==> src/rtl/led_scanner.sv <==
// HUB75 64x64 1/32-scan engine: issues painter coordinates, pairs returned pixels and drives shift/latch/blank.
// Optional LED_SCANNER_GHOST_GUARD_EN stretches BLANK to 2 cycles and adds a blanked cycle after LATCH.
module led_scanner #(
    parameter int DELAY          = 3,
    parameter int SUBFRAMES      = 256,
    parameter int DISPLAY_CYCLES = 64
) (
    input  logic       clk,
    input  logic       resetn,
    output logic [9:0] frame,
    output logic [7:0] subframe,
    output logic [5:0] x,
    output logic [5:0] y,
    input  logic [2:0] rgb,
    output logic       r0,
    output logic       g0,
    output logic       b0,
    output logic       r1,
    output logic       g1,
    output logic       b1,
    output logic [4:0] addr,
    output logic       sclk,
    output logic       latch,
    output logic       blank
);

    typedef enum logic [2:0] {
        S_SHIFT,
        S_DRAIN,
        S_BLANK,
        S_LATCH,
        S_GUARD,
        S_DISPLAY
    } state_t;

    localparam logic [15:0] DC_LAST = 16'(DISPLAY_CYCLES - 1);
    localparam logic [7:0]  SF_LAST = 8'(SUBFRAMES - 1);

    state_t            state;
    logic [6:0]        k;
    logic [4:0]        row;
    logic [15:0]       dcnt;
    logic [2:0]        hold;
    logic [DELAY-1:0]  tag_v;
    logic [DELAY-1:0]  tag_h;
    logic [6:0]        k_nxt;
    logic [4:0]        row_nxt;
`ifdef LED_SCANNER_GHOST_GUARD_EN
    logic              bcnt;
`endif

    assign k_nxt   = k + 7'd1;
    assign row_nxt = row + 5'd1;

    always_ff @(posedge clk or negedge resetn) begin
        if (!resetn) begin
            state    <= S_SHIFT;
            k        <= '0;
            row      <= '0;
            dcnt     <= '0;
            hold     <= '0;
            tag_v    <= '0;
            tag_h    <= '0;
            frame    <= '0;
            subframe <= '0;
            x        <= '0;
            y        <= '0;
            r0       <= 1'b0;
            g0       <= 1'b0;
            b0       <= 1'b0;
            r1       <= 1'b0;
            g1       <= 1'b0;
            b1       <= 1'b0;
            addr     <= '0;
            sclk     <= 1'b0;
            latch    <= 1'b0;
            blank    <= 1'b1;
`ifdef LED_SCANNER_GHOST_GUARD_EN
            bcnt     <= 1'b0;
`endif
        end else begin
            // Stage d of the tag pipe describes the coordinate issued d cycles ago.
            tag_v <= (tag_v << 1) | DELAY'(state == S_SHIFT);
            tag_h <= (tag_h << 1) | DELAY'(k[0]);

            sclk  <= 1'b0;
            latch <= 1'b0;
            if (tag_v[DELAY-1]) begin
                if (!tag_h[DELAY-1]) begin
                    hold <= rgb;
                end else begin
                    r0   <= hold[0];
                    g0   <= hold[1];
                    b0   <= hold[2];
                    r1   <= rgb[0];
                    g1   <= rgb[1];
                    b1   <= rgb[2];
                    sclk <= 1'b1;
                end
            end

            case (state)
                S_SHIFT: begin
                    if (k == 7'd127) begin
                        k     <= '0;
                        state <= S_DRAIN;
                    end else begin
                        k <= k_nxt;
                        x <= k_nxt[6:1];
                        y <= {k_nxt[0], row};
                    end
                end
                S_DRAIN: begin
                    // Once the pipe is empty the final sclk pulse is high now and ends at this edge.
                    if (tag_v == '0) begin
                        state <= S_BLANK;
`ifdef LED_SCANNER_GHOST_GUARD_EN
                        bcnt  <= 1'b0;
`endif
                    end
                end
                S_BLANK: begin
`ifdef LED_SCANNER_GHOST_GUARD_EN
                    if (!bcnt) begin
                        bcnt <= 1'b1;
                    end else begin
                        addr  <= row;
                        latch <= 1'b1;
                        state <= S_LATCH;
                    end
`else
                    addr  <= row;
                    latch <= 1'b1;
                    state <= S_LATCH;
`endif
                end
                S_LATCH: begin
`ifdef LED_SCANNER_GHOST_GUARD_EN
                    state <= S_GUARD;
`else
                    blank <= 1'b0;
                    dcnt  <= '0;
                    state <= S_DISPLAY;
`endif
                end
                S_GUARD: begin
                    blank <= 1'b0;
                    dcnt  <= '0;
                    state <= S_DISPLAY;
                end
                S_DISPLAY: begin
                    if (dcnt == DC_LAST) begin
                        blank <= 1'b1;
                        state <= S_SHIFT;
                        row   <= row_nxt;
                        x     <= '0;
                        y     <= {1'b0, row_nxt};
                        if (row == 5'd31) begin
                            if (subframe == SF_LAST) begin
                                subframe <= '0;
                                frame    <= frame + 10'd1;
                            end else begin
                                subframe <= subframe + 8'd1;
                            end
                        end
                    end else begin
                        dcnt <= dcnt + 16'd1;
                    end
                end
                default: begin
                    blank <= 1'b1;
                    state <= S_SHIFT;
                end
            endcase
        end
    end

endmodule

==> config.mk <==
export PLATFORM = ihp-sg13g2
export DESIGN_NAME = led_scanner
export DESIGN_NICKNAME = d
export VERILOG_FILES = /design/src/rtl/led_scanner.sv
export SDC_FILE = /design/constraint.sdc
export NUM_CORES = 1
export LEC_CHECK = 0
export BUFFER_PORTS_ARGS = -buffer_cell sg13g2_buf_4
export CORE_MARGIN = 20
export CORE_UTILIZATION = 51
export CTS_CLUSTER_SIZE = 7
export DETAILED_ROUTE_END_ITERATION = 8
export PLACE_DENSITY_LB_ADDON = 0.05
export RECOVER_POWER = 50
export SLEW_MARGIN = 20
export SYNTH_ARGS = -nofsm -noshare
export SYNTH_HDL_FRONTEND = slang
export SYNTH_SLANG_ARGS = --single-unit
==> constraint.sdc <==
create_clock -name clk -period 1.15 [get_ports clk]
set_input_delay 0.0575 -clock clk [delete_from_list [all_inputs] [get_ports clk]]
set_output_delay 0.0575 -clock clk [all_outputs]
set_load 0.01 [all_outputs]
**After elaboration in Yosys (flattened, before gate mapping)**

Cells that the tools add are included.

- $add $sub $neg: 5
- Eq/ne operators: 14
- Muxes and demuxes: 19
- Bitwise operators: 4
- Reductions and logical operators: 15

Operators by type and width:

| kind | count |
|---|---|
| $pmux 16 s2 | 1 |
| $mux 6 | 4 |
| $pmux 6 s2 | 2 |
| $add 16x1->16 const B | 1 |
| $eq 16x6->1 const B | 1 |
| $mux 16 | 1 |
| $pmux 3 s5 | 1 |
| $add 10x1->10 const B | 1 |
| $reduce_and 2->1 | 5 |
| $mux 3 | 3 |
| $reduce_and 3->1 | 3 |
| $add 8x1->8 const B | 1 |
| $eq 8x8->1 const B | 1 |
| $mux 8 | 1 |
| $ne 2x2->1 const B | 4 |
| $add 7x1->7 const B | 1 |
| $eq 7x7->1 const B | 1 |
| $mux 7 | 1 |
| $eq 3x2->1 const B | 2 |
| $eq 3x3->1 const B | 2 |
| $logic_not 3->1 | 2 |
| $or 3x1->3 | 2 |
| $add 5x1->5 const B | 1 |
| $eq 5x5->1 const B | 1 |
| 9 further kinds | 14 |

- Register bits after elaboration: 84
- Bits of input ports: 5
- Output and inout port bits: 44

**Logic depth before layout (Yosys ltp)**

Gate-level depths: netlist of run 1.

- Word-level depth: 4
- Gate-level depth with buffers: 9
- Gate-level depth less buffers: 5

**Least setup slack after synthesis of run 1**

No wires, ideal clock.

- Path kind: register to register
- Start: reg state[0]
- End: reg frame[1]
- Setup time: 0.123 ns
- Arrival time: 1.142 ns
- Data required time: 1.027 ns
- Path slack: -0.115 ns
- Stages on the path, launching flop included: 10
- Buffers on the path: 4
- Period minus slack after synthesis: 1.265 ns
- Cells stage by stage: dfrbpq_1 -> buf_8 -> nand3b_1 -> buf_4 -> nor3_2 -> and4_1 -> buf_8 -> buf_16 -> nand3_1 -> xnor2_1

- Cells in the longest elaborated chain, start to end: 2

RTL lines:

| item | line | text |
|---|---|---|
| from (decl) | 39 | `state_t state;` |
| from (signal assigned) | 57 | `state <= S_SHIFT;` |
| from (signal assigned) | 106 | `state <= S_DRAIN;` |
| from (signal assigned) | 116 | `state <= S_BLANK;` |
| $eq 3x3->1 | 102 | `case (state)` |
| $reduce_and 4->1 (no source line) | - |  |
| to (signal assigned) | 161 | `frame <= frame + 10'd1;` |
| to (decl) | 10 | `output logic [9:0] frame,` |

Every way passes these cells.
A chain may end at the register's enable or synchronous reset.

**Final worst setup path of run 1**

- Start: reg dcnt[8]
- End: reg dcnt[5]

- Cells in the longest elaborated chain, start to end: 3

RTL lines:

| item | line | text |
|---|---|---|
| from (decl) | 42 | `logic [15:0] dcnt;` |
| from (signal assigned) | 167 | `dcnt <= dcnt + 16'd1;` |
| $eq 16x6->1 | 152 | `if (dcnt == DC_LAST) begin` |
| $ne 2x2->1 (no source line) | - |  |
| $reduce_and 2->1 (no source line) | - |  |

Every way passes these cells.

==> flow_summary.ini, run 1 <==
[setup_path]
path_class = reg -> reg
crit_path_end_kind = flip-flop
start_kind = flip-flop
cp.arrival_ns = 1.45
required_ns = 1.37
worst-path-max-fanout = 8

[yosys]
synth_area_um2 = 6760
syn_area_per_cell_um2 = 20.9
syn_inst = 324
ys_seq_area_share_pct = 60.9
ys_warn_count = 1
syn_nets = 329
ys_ff_latch = 84
synth.distinct_cells = 30

[cells_and_area]
drive_gt1_share_pct = 23.0
final_common_cell = dfrbpq_1
synthToLayoutAreaGrowth_pct = 29.2
fin_nets = 482
num-fill-cells = 591
utilization_pct = 69.4
n_antenna_cell = 0
layout_common_cells = 81 x dfrbpq_1, 70 x buf_1, 51 x buf_4

[cts]
htree_num_levels = 4
cts_tree = done
cts_root_buffer = buf_4
clock-sinks = 84
clkLatencyLatePin_ns = 0.34
cts_buffer_depth = 2
clkTransAtPathRegs_ns = 0.03
cts_made_buffers = 17

[run_status]
outcome = finished, violations left
violations = fanout limit, setup timing

[route]
wire_per_inst_um = 23.6
via_per_inst = 5.68
drt_iter0_drc = 175
drtAntennaViolNets = 0
drc = 0
route.vias.total = 2765
drt-pass1-iter-count = 4
routed_wl_um = 11500

[pwr]
vdd_drop_max_v = 0.00655
p_per_area_nw_per_um2 = 671
leakagePower_nw = 303

[placed_design]
gp_congestion = 0.494
io_buffers = 48
dpl.hpwl_um = 8320
pre_cts_ws_ns = -0.0900

[die]
tap_cells = 0
start_util_pct = 53.7
num_io_pins = 49
die-height_um = 155
rows = 29
die_x_um = 155
core-area_um2 = 12600
fp.dieArea_um2 = 24100

[timing]
fin_crit_ns = 1.23
drv_fanout = 1
finalClockSkew_ns = 0.00727
holdWs_ns = 0.174
rsz0062_at_grt = true
slew_violations = 0
setup_viol = 24
period_share_pct = 107
slew_headroom_pct = 90.1
fin_ws_ns = -0.0789
tightest_slew_ns = 0.247
hold_viol_final = 0
fin_setup_tns_ns = -0.838
fmax_mhz = 814

[grt]
first_global_vias = 2936
antenna_found_initial = 0
grt_pass1_wl_um = 18400
grt_max_degree = 17
grtUsageTotal_pct = 6.84
grt_overflow = 0

[flow_run]
drv_cap = 0

[min_path]
holdCritPathClass = in -> async
path summary, 6_finish.rpt:
check	slack [ns]	to	startpoint	cells after the start
setup / recovery	-0.08	dcnt[5]	dcnt[8]	8
hold / removal	0.17	row[4]	resetn	2
setup reg to reg	-0.08	dcnt[5]	dcnt[8]	8
hold reg to reg	0.19	tag_h[1]	tag_h[0]	0
max in group asynchronous	0.60	x[0]	resetn	3
min in group clk	0.19	tag_h[1]	tag_h[0]	0
sequential cells by signal, indices dropped and copies added, names as in the netlist, 5 cells and up:
signal / flops
row: 5
x: 6
subframe: 8
dcnt: 16
k: 7
frame: 10
addr: 5
y: 6
layer usage:
layer,wire (µm),share of wire (%),track usage [%],vias to the layer above
Metal5,0,0,0,-
Metal4,124,1.1,0,0
Metal3,5060,44,10.4,31
Metal2,6310,55,17.9,1242
Metal1,-,-,-,1492
power by group:
part | internal (mW) | total (mW) | switching, mW
clock network | 1.08 | 1.87 | 0.789
registers | 3.90 | 3.91 | 0.00522
logic | 0.0350 | 0.0837 | 0.0486
area by class of cell:
| type | instances | area [µm²] | area share (%) |
|---|---|---|---|
| multi-input cells | 214 | 2490 | 28.5 |
| repair buffers | 145 | 1580 | 18.1 |
| clock inverters | 12 | 65.3 | 0.748 |
| clock buffers | 17 | 392 | 4.49 |
| inverters | 15 | 83.5 | 0.956 |
| flip-flops and latches | 84 | 4120 | 47.2 |
cell usage after synthesis:
library cell	instances	area share, %
or3_1	6	1.1
nand2_1	23	2.5
nor2b_1	4	0.54
buf_4	1	0.21
nor3_2	2	0.48
buf_1	5	0.54
inv_1	15	1.2
nor3_1	2	0.27
buf_8	2	0.70
and2_1	8	1.1
a22oi_1	5	0.80
a221oi_1	5	1.1
o21ai_1	11	1.5
a21o_1	1	0.19
nand4_1	10	1.6
nand3_1	19	2.6
and4_1	4	0.86
xor2_1	15	3.2
xnor2_1	32	6.9
nand3b_1	2	0.38
buf_2	2	0.27
and3_1	4	0.75
or2_1	4	0.54
buf_16	1	0.67
mux2_1	16	4.3
a21oi_1	10	1.3
nor2_1	25	2.7
dfrbpq_1	84	61
nor4_1	4	0.64
nand2b_1	2	0.27
critical path, cell delays in order (launching register included):
cell and delay, ns:
dfrbpq_1 0.18, nor4_2 0.18, buf_1 0.11, nand3_1 0.09
buf_4 0.11, o21ai_1 0.12, buf_2 0.15, or3_1 0.11
a21oi_2 0.05
what timing repair did:
action	CTS	global route
resized for setup	17	16
hold endpoints to repair	6	0
setup buffers	9	8
hold buffers	3	0
pin swaps	15	26
setup endpoints to repair	30	51
stage by stage:
| step | cells | power (mW) | instance area, µm² |
|---|---|---|---|
| global placement | 439 | 4.03 | 7950 |
| CTS | 479 | 5.90 | 8610 |
| finish | 487 | 5.86 | 8730 |
| detailed placement | 439 | 4.03 | 7950 |
| floorplan | 324 | 3.96 | 6780 |
| global route | 487 | 6.02 | 8730 |
logic make-up after synthesis:
family	synth area share [%]
XOR/XNOR	10.1
buffers and inverters	3.60
AND/OR/NAND/NOR	16.2
AO/OA/AOI/OAI	4.88
flip-flops	60.9
multiplexers	4.30
No activity file was read; power rests on OpenSTA's default activity.
==> run 2, diff against run 1 <==
- CORE_ASPECT_RATIO: default -> 1.75
- CORE_MARGIN: 20 -> 22
- GPL_TIMING_DRIVEN: default -> 0
==> flow_summary.ini, run 2 (synthesis results as in run 1) <==
[run_status]
outcome = finished, violations left
violations = fanout limit, setup timing

[timing]
rsz0062_at_grt = true
finalClockSkew_ns = 0.00350
fin_crit_ns = 1.30
slew_headroom_pct = 84.8
period_share_pct = 113
slew_violations = 0
tightest_slew_ns = 0.381
fin_ws_ns = -0.147
holdWs_ns = 0.195
setup_viol = 40
hold_viol_final = 0
fmax_mhz = 771
drv_fanout = 1

[cts]
cts_root_buffer = buf_8
clock-sinks = 84
htree_num_levels = 4
clkTransAtPathRegs_ns = 0.03
clkLatencyLatePin_ns = 0.30
cts_buffer_depth = 2
cts_made_buffers = 17
cts_tree = done

[grt]
antenna_found_initial = 0
grt_pass1_wl_um = 18500
grt_overflow = 0
grtUsageTotal_pct = 6.52
first_global_vias = 2811
grt_max_degree = 17

[setup_path]
path_cells = nand3b_1 -> buf_4 -> buf_8 -> buf_8 -> nor3_2 -> buf_1 -> nand2_2 -> o21ai_1 -> a221oi_1
critical_path_buf_inv_count = 4
critPathMaxStageDelay_ns = 0.22
worst-path-max-fanout = 8
required_ns = 1.31
crit_start = state[2]
rr_startpoint = state[2]
reg2reg_to = y[1]
crit_top_cell = buf_8
reg2reg_slack_ns = -0.15
cp.arrival_ns = 1.46
cp_slowest_cell = dfrbpq_2
crit_path_end_kind = flip-flop
reg2reg_depth = 9
cp_top_family = buffers and inverters
path_class = reg -> reg
path_depth = 9
endpoint = y[1]
start_kind = flip-flop

[cells_and_area]
fin_nets = 468
n_antenna_cell = 0
utilization_pct = 70.2
num-fill-cells = 540
synthToLayoutAreaGrowth_pct = 36.3
largest_registers = dcnt (16), frame (10), subframe (8)
largest_reg_flops = 16
drive_gt1_share_pct = 28.3
largest_register = dcnt
instances_no_fill = 473
final_common_cell = dfrbpq_1
layout_common_cells = 69 x dfrbpq_1, 51 x buf_1, 50 x buf_4

[die]
rows = 40
start_util_pct = 51.5
die-height_um = 196
fp.dieArea_um2 = 25700
die_x_um = 131
num_io_pins = 49
core-area_um2 = 13100
tap_cells = 0

[pwr]
vdd_drop_max_v = 0.0121
p_per_area_nw_per_um2 = 765
leakagePower_nw = 337
finalPower_mw = 7.05

[placed_design]
io_buffers = 48
gp_congestion = 0.518
dpl.hpwl_um = 8160
dp.cells = 395

[route]
wire_per_inst_um = 25.4
drt_iter0_drc = 163
via_per_inst = 6.02
routed_wl_um = 12000
route.vias.total = 2846
drt-pass1-iter-count = 4
drc = 0
drtAntennaViolNets = 0

[flow_run]
drv_cap = 0

[min_path]
min_path_cells = 0
holdCritPathClass = reg -> reg
## run 2: changes by cell type in the layout (fill, tap and decap cells not counted), sizes merged
| cell | delta |
|---|---|
| buf | -15 |
| dlygate4sd2 | +1 |
## run 2: how the worst min path moves through the flow
stage | startpoint | end
2_1_floorplan | resetn | addr[0]
3_3_place_gp | tag_h[0] | tag_h[1]
3_5_place_dp | tag_h[0] | tag_h[1]
4_1_cts | tag_h[1] | tag_h[2]
5_1_grt | tag_h[1] | tag_h[2]
6_report | tag_h[1] | tag_h[2]
## run 2: report_power, final
part           total (mW)  internal [mW]  switching (mW)
Sequential           3.92           3.91         0.00503
Clock                3.05           2.11           0.940
Combinational      0.0849         0.0354          0.0495
## run 2: repair_timing
item,in CTS,in global routing
gates resized for setup,52,32
pin swaps,24,36
endpoints found under the hold margin,6,0
setup buffers,29,24
setup endpoints to repair,59,55
hold buffers,3,0
## run 2: final cells by class
cell class,instances,area [µm²],share of cell area (%)
Sequential cell,84,4140,44.9
Clock inverter,12,65.3,0.709
Multi-Input combinational cell,214,2510,27.2
Clock buffer,17,749,8.13
Inverter,15,83.5,0.906
Buffer,9,152,1.65
Timing Repair Buffer,122,1510,16.4
## run 2: worst reg2reg max path, delay by kind of cell (launching register included)
family,cells,stage delay (ns)
buffers and inverters,4,0.37
AOI/OAI and AO/OA,2,0.23
and+or+nand+nor,3,0.35
DFF,1,0.22
## run 2: through the flow
stage / instance area [µm²] / worst slack (ns) / setup TNS (ns)
after floorplan: 6780 / -0.0834 / -0.781
after detailed placement: 7650 / -0.602 / -17.94
after global routing: 9220 / -0.230 / -7.51
after global placement: 7480 / -0.258 / -8.01
final: 9220 / -0.147 / -3.27
after CTS: 8920 / -0.193 / -4.78
## run 2: layer usage
| layer | part of all wire (%) | routed length, µm | GRT usage (%) |
|---|---|---|---|
| Metal2 | 56 | 6740 | 18.2 |
| Metal3 | 40 | 4770 | 8.89 |
| Metal4 | 4.2 | 503 | 0.199 |
| Metal5 | 0 | 0 | 0 |
==> run 3, diff against run 2 <==
- SKIP_LAST_GASP: default -> 1
==> flow_summary.ini, run 3 (synthesis results as in run 1) <==
[run_status]
outcome = finished, violations left
violations = fanout limit, setup timing

[cts]
htree_num_levels = 4
clkTransAtPathRegs_ns = 0.03
cts_buffer_depth = 2
cts_tree = done
cts_made_buffers = 17
clock-sinks = 84
cts_root_buffer = buf_8
clkLatencyLatePin_ns = 0.30

[setup_path]
path_cells = nand3b_1 -> buf_4 -> buf_8 -> buf_8 -> nor3_2 -> buf_2 -> nand4_1 -> xor2_1 -> nor2_1
reg2reg_slack_ns = -0.16
crit_top_cell = buf_8
crit_path_end_kind = flip-flop
worst-path-max-fanout = 8
required_ns = 1.32
cp_slowest_cell = dfrbpq_2
start_kind = flip-flop
cp.arrival_ns = 1.49
critPathMaxStageDelay_ns = 0.22
path_class = reg -> reg

[timing]
drv_fanout = 1
slew_violations = 0
fin_ws_ns = -0.163
setup_viol = 49
finalClockSkew_ns = 0.00434
fmax_mhz = 762
hold_viol_final = 0
fin_setup_tns_ns = -3.87
rsz0062_at_grt = true
period_share_pct = 114
holdWs_ns = 0.195
slew_headroom_pct = 85.3
tightest_slew_ns = 0.367
fin_crit_ns = 1.31

[grt]
grtUsageTotal_pct = 6.53
grt_max_degree = 17
gr-usage-metal2_pct = 18.3
grt_overflow = 0
grt.metal3_usage_pct = 8.89
first_global_vias = 2811
grtUsagemetal4_pct = 0.199
busiest_layer = Metal2
antenna_found_initial = 0
grt_pass1_wl_um = 18600

[route]
via_per_inst = 5.94
drt-pass1-iter-count = 4
drc = 0
route.vias.total = 2815
routed_wl_um = 12000
drt_iter0_drc = 151
drtAntennaViolNets = 0
wire_per_inst_um = 25.4

[cells_and_area]
instances_no_fill = 474
utilization_pct = 70.2
drive_gt1_share_pct = 28.3
final_common_cell = dfrbpq_1
largest_reg_flops = 16
num-fill-cells = 544
largest_register = dcnt
largest_registers = dcnt (16), frame (10), subframe (8)
layout_common_cells = 72 x dfrbpq_1, 52 x buf_1, 50 x buf_4
synthToLayoutAreaGrowth_pct = 36.5
fin_nets = 469
n_antenna_cell = 0

[pwr]
leakagePower_nw = 335
p_per_area_nw_per_um2 = 765
vdd_drop_max_v = 0.0121

[placed_design]
dpl.hpwl_um = 8160
dp.cells = 395
gp_congestion = 0.518
io_buffers = 48

[die]
fp.dieArea_um2 = 25700
core-area_um2 = 13100
rows = 40
die-height_um = 196
tap_cells = 0
start_util_pct = 51.5
die_x_um = 131
num_io_pins = 49

[min_path]
holdCritPathClass = reg -> reg

[flow_run]
drv_cap = 0
-- run 3: power breakdown --
part / total [mW] / switching, mW / internal, mW
logic: 0.0854 / 0.0500 / 0.0354
registers: 3.92 / 0.00505 / 3.91
clock network: 3.06 / 0.948 / 2.11
-- run 3: per-stage QoR --
stage | power, mW | worst slack [ns] | area, µm²
CTS | 7.10 | -0.198 | 8900
global placement | 4.02 | -0.258 | 7480
floorplan | 3.96 | -0.0834 | 6780
finish | 7.06 | -0.163 | 9230
global route | 7.23 | -0.255 | 9230
detailed placement | 4.03 | -0.602 | 7650
-- run 3: final timing paths --
| kind | to | depth (start not counted) | from |
|---|---|---|---|
| min in group asynchronous | state[1] | 3 | resetn |
| worst max-delay path | dcnt[14] | 9 | state[2] |
| worst max register to register | dcnt[14] | 9 | state[2] |
| worst min-delay path | tag_h[2] | 0 | tag_h[1] |
| worst min register to register | tag_h[2] | 0 | tag_h[1] |
| max in group asynchronous | dcnt[12] | 4 | resetn |
-- run 3: timing repair --
action,CTS,global route
endpoints found under the setup margin,59,55
gates resized for setup,48,35
endpoints found under the hold margin,6,0
setup buffers,29,25
pin swaps,21,41
hold buffers,3,0
-- run 3: per-layer routing --
metal / share of wire, % / routed length [µm]
Metal5: 0 / 0
Metal4: 2.9 / 344
Metal3: 40 / 4790
Metal2: 57 / 6900
-- run 3: area by class of cell --
class	instances	area, µm²	area share, %
multi-input combinational	214	2520	27.3
buffer	9	152	1.65
timing repair buffer	123	1520	16.5
clock inverter	12	65.3	0.708
inverter	15	83.5	0.904
sequential	84	4140	44.8
clock buffer	17	749	8.12
-- run 3: critical path, delay by kind of cell (launching register included) --
kind	cells	cell delay [ns]
XOR/XNOR	1	0.13
buffers and inverters	4	0.40
flip-flops	1	0.22
AND/OR/NAND/NOR	4	0.43
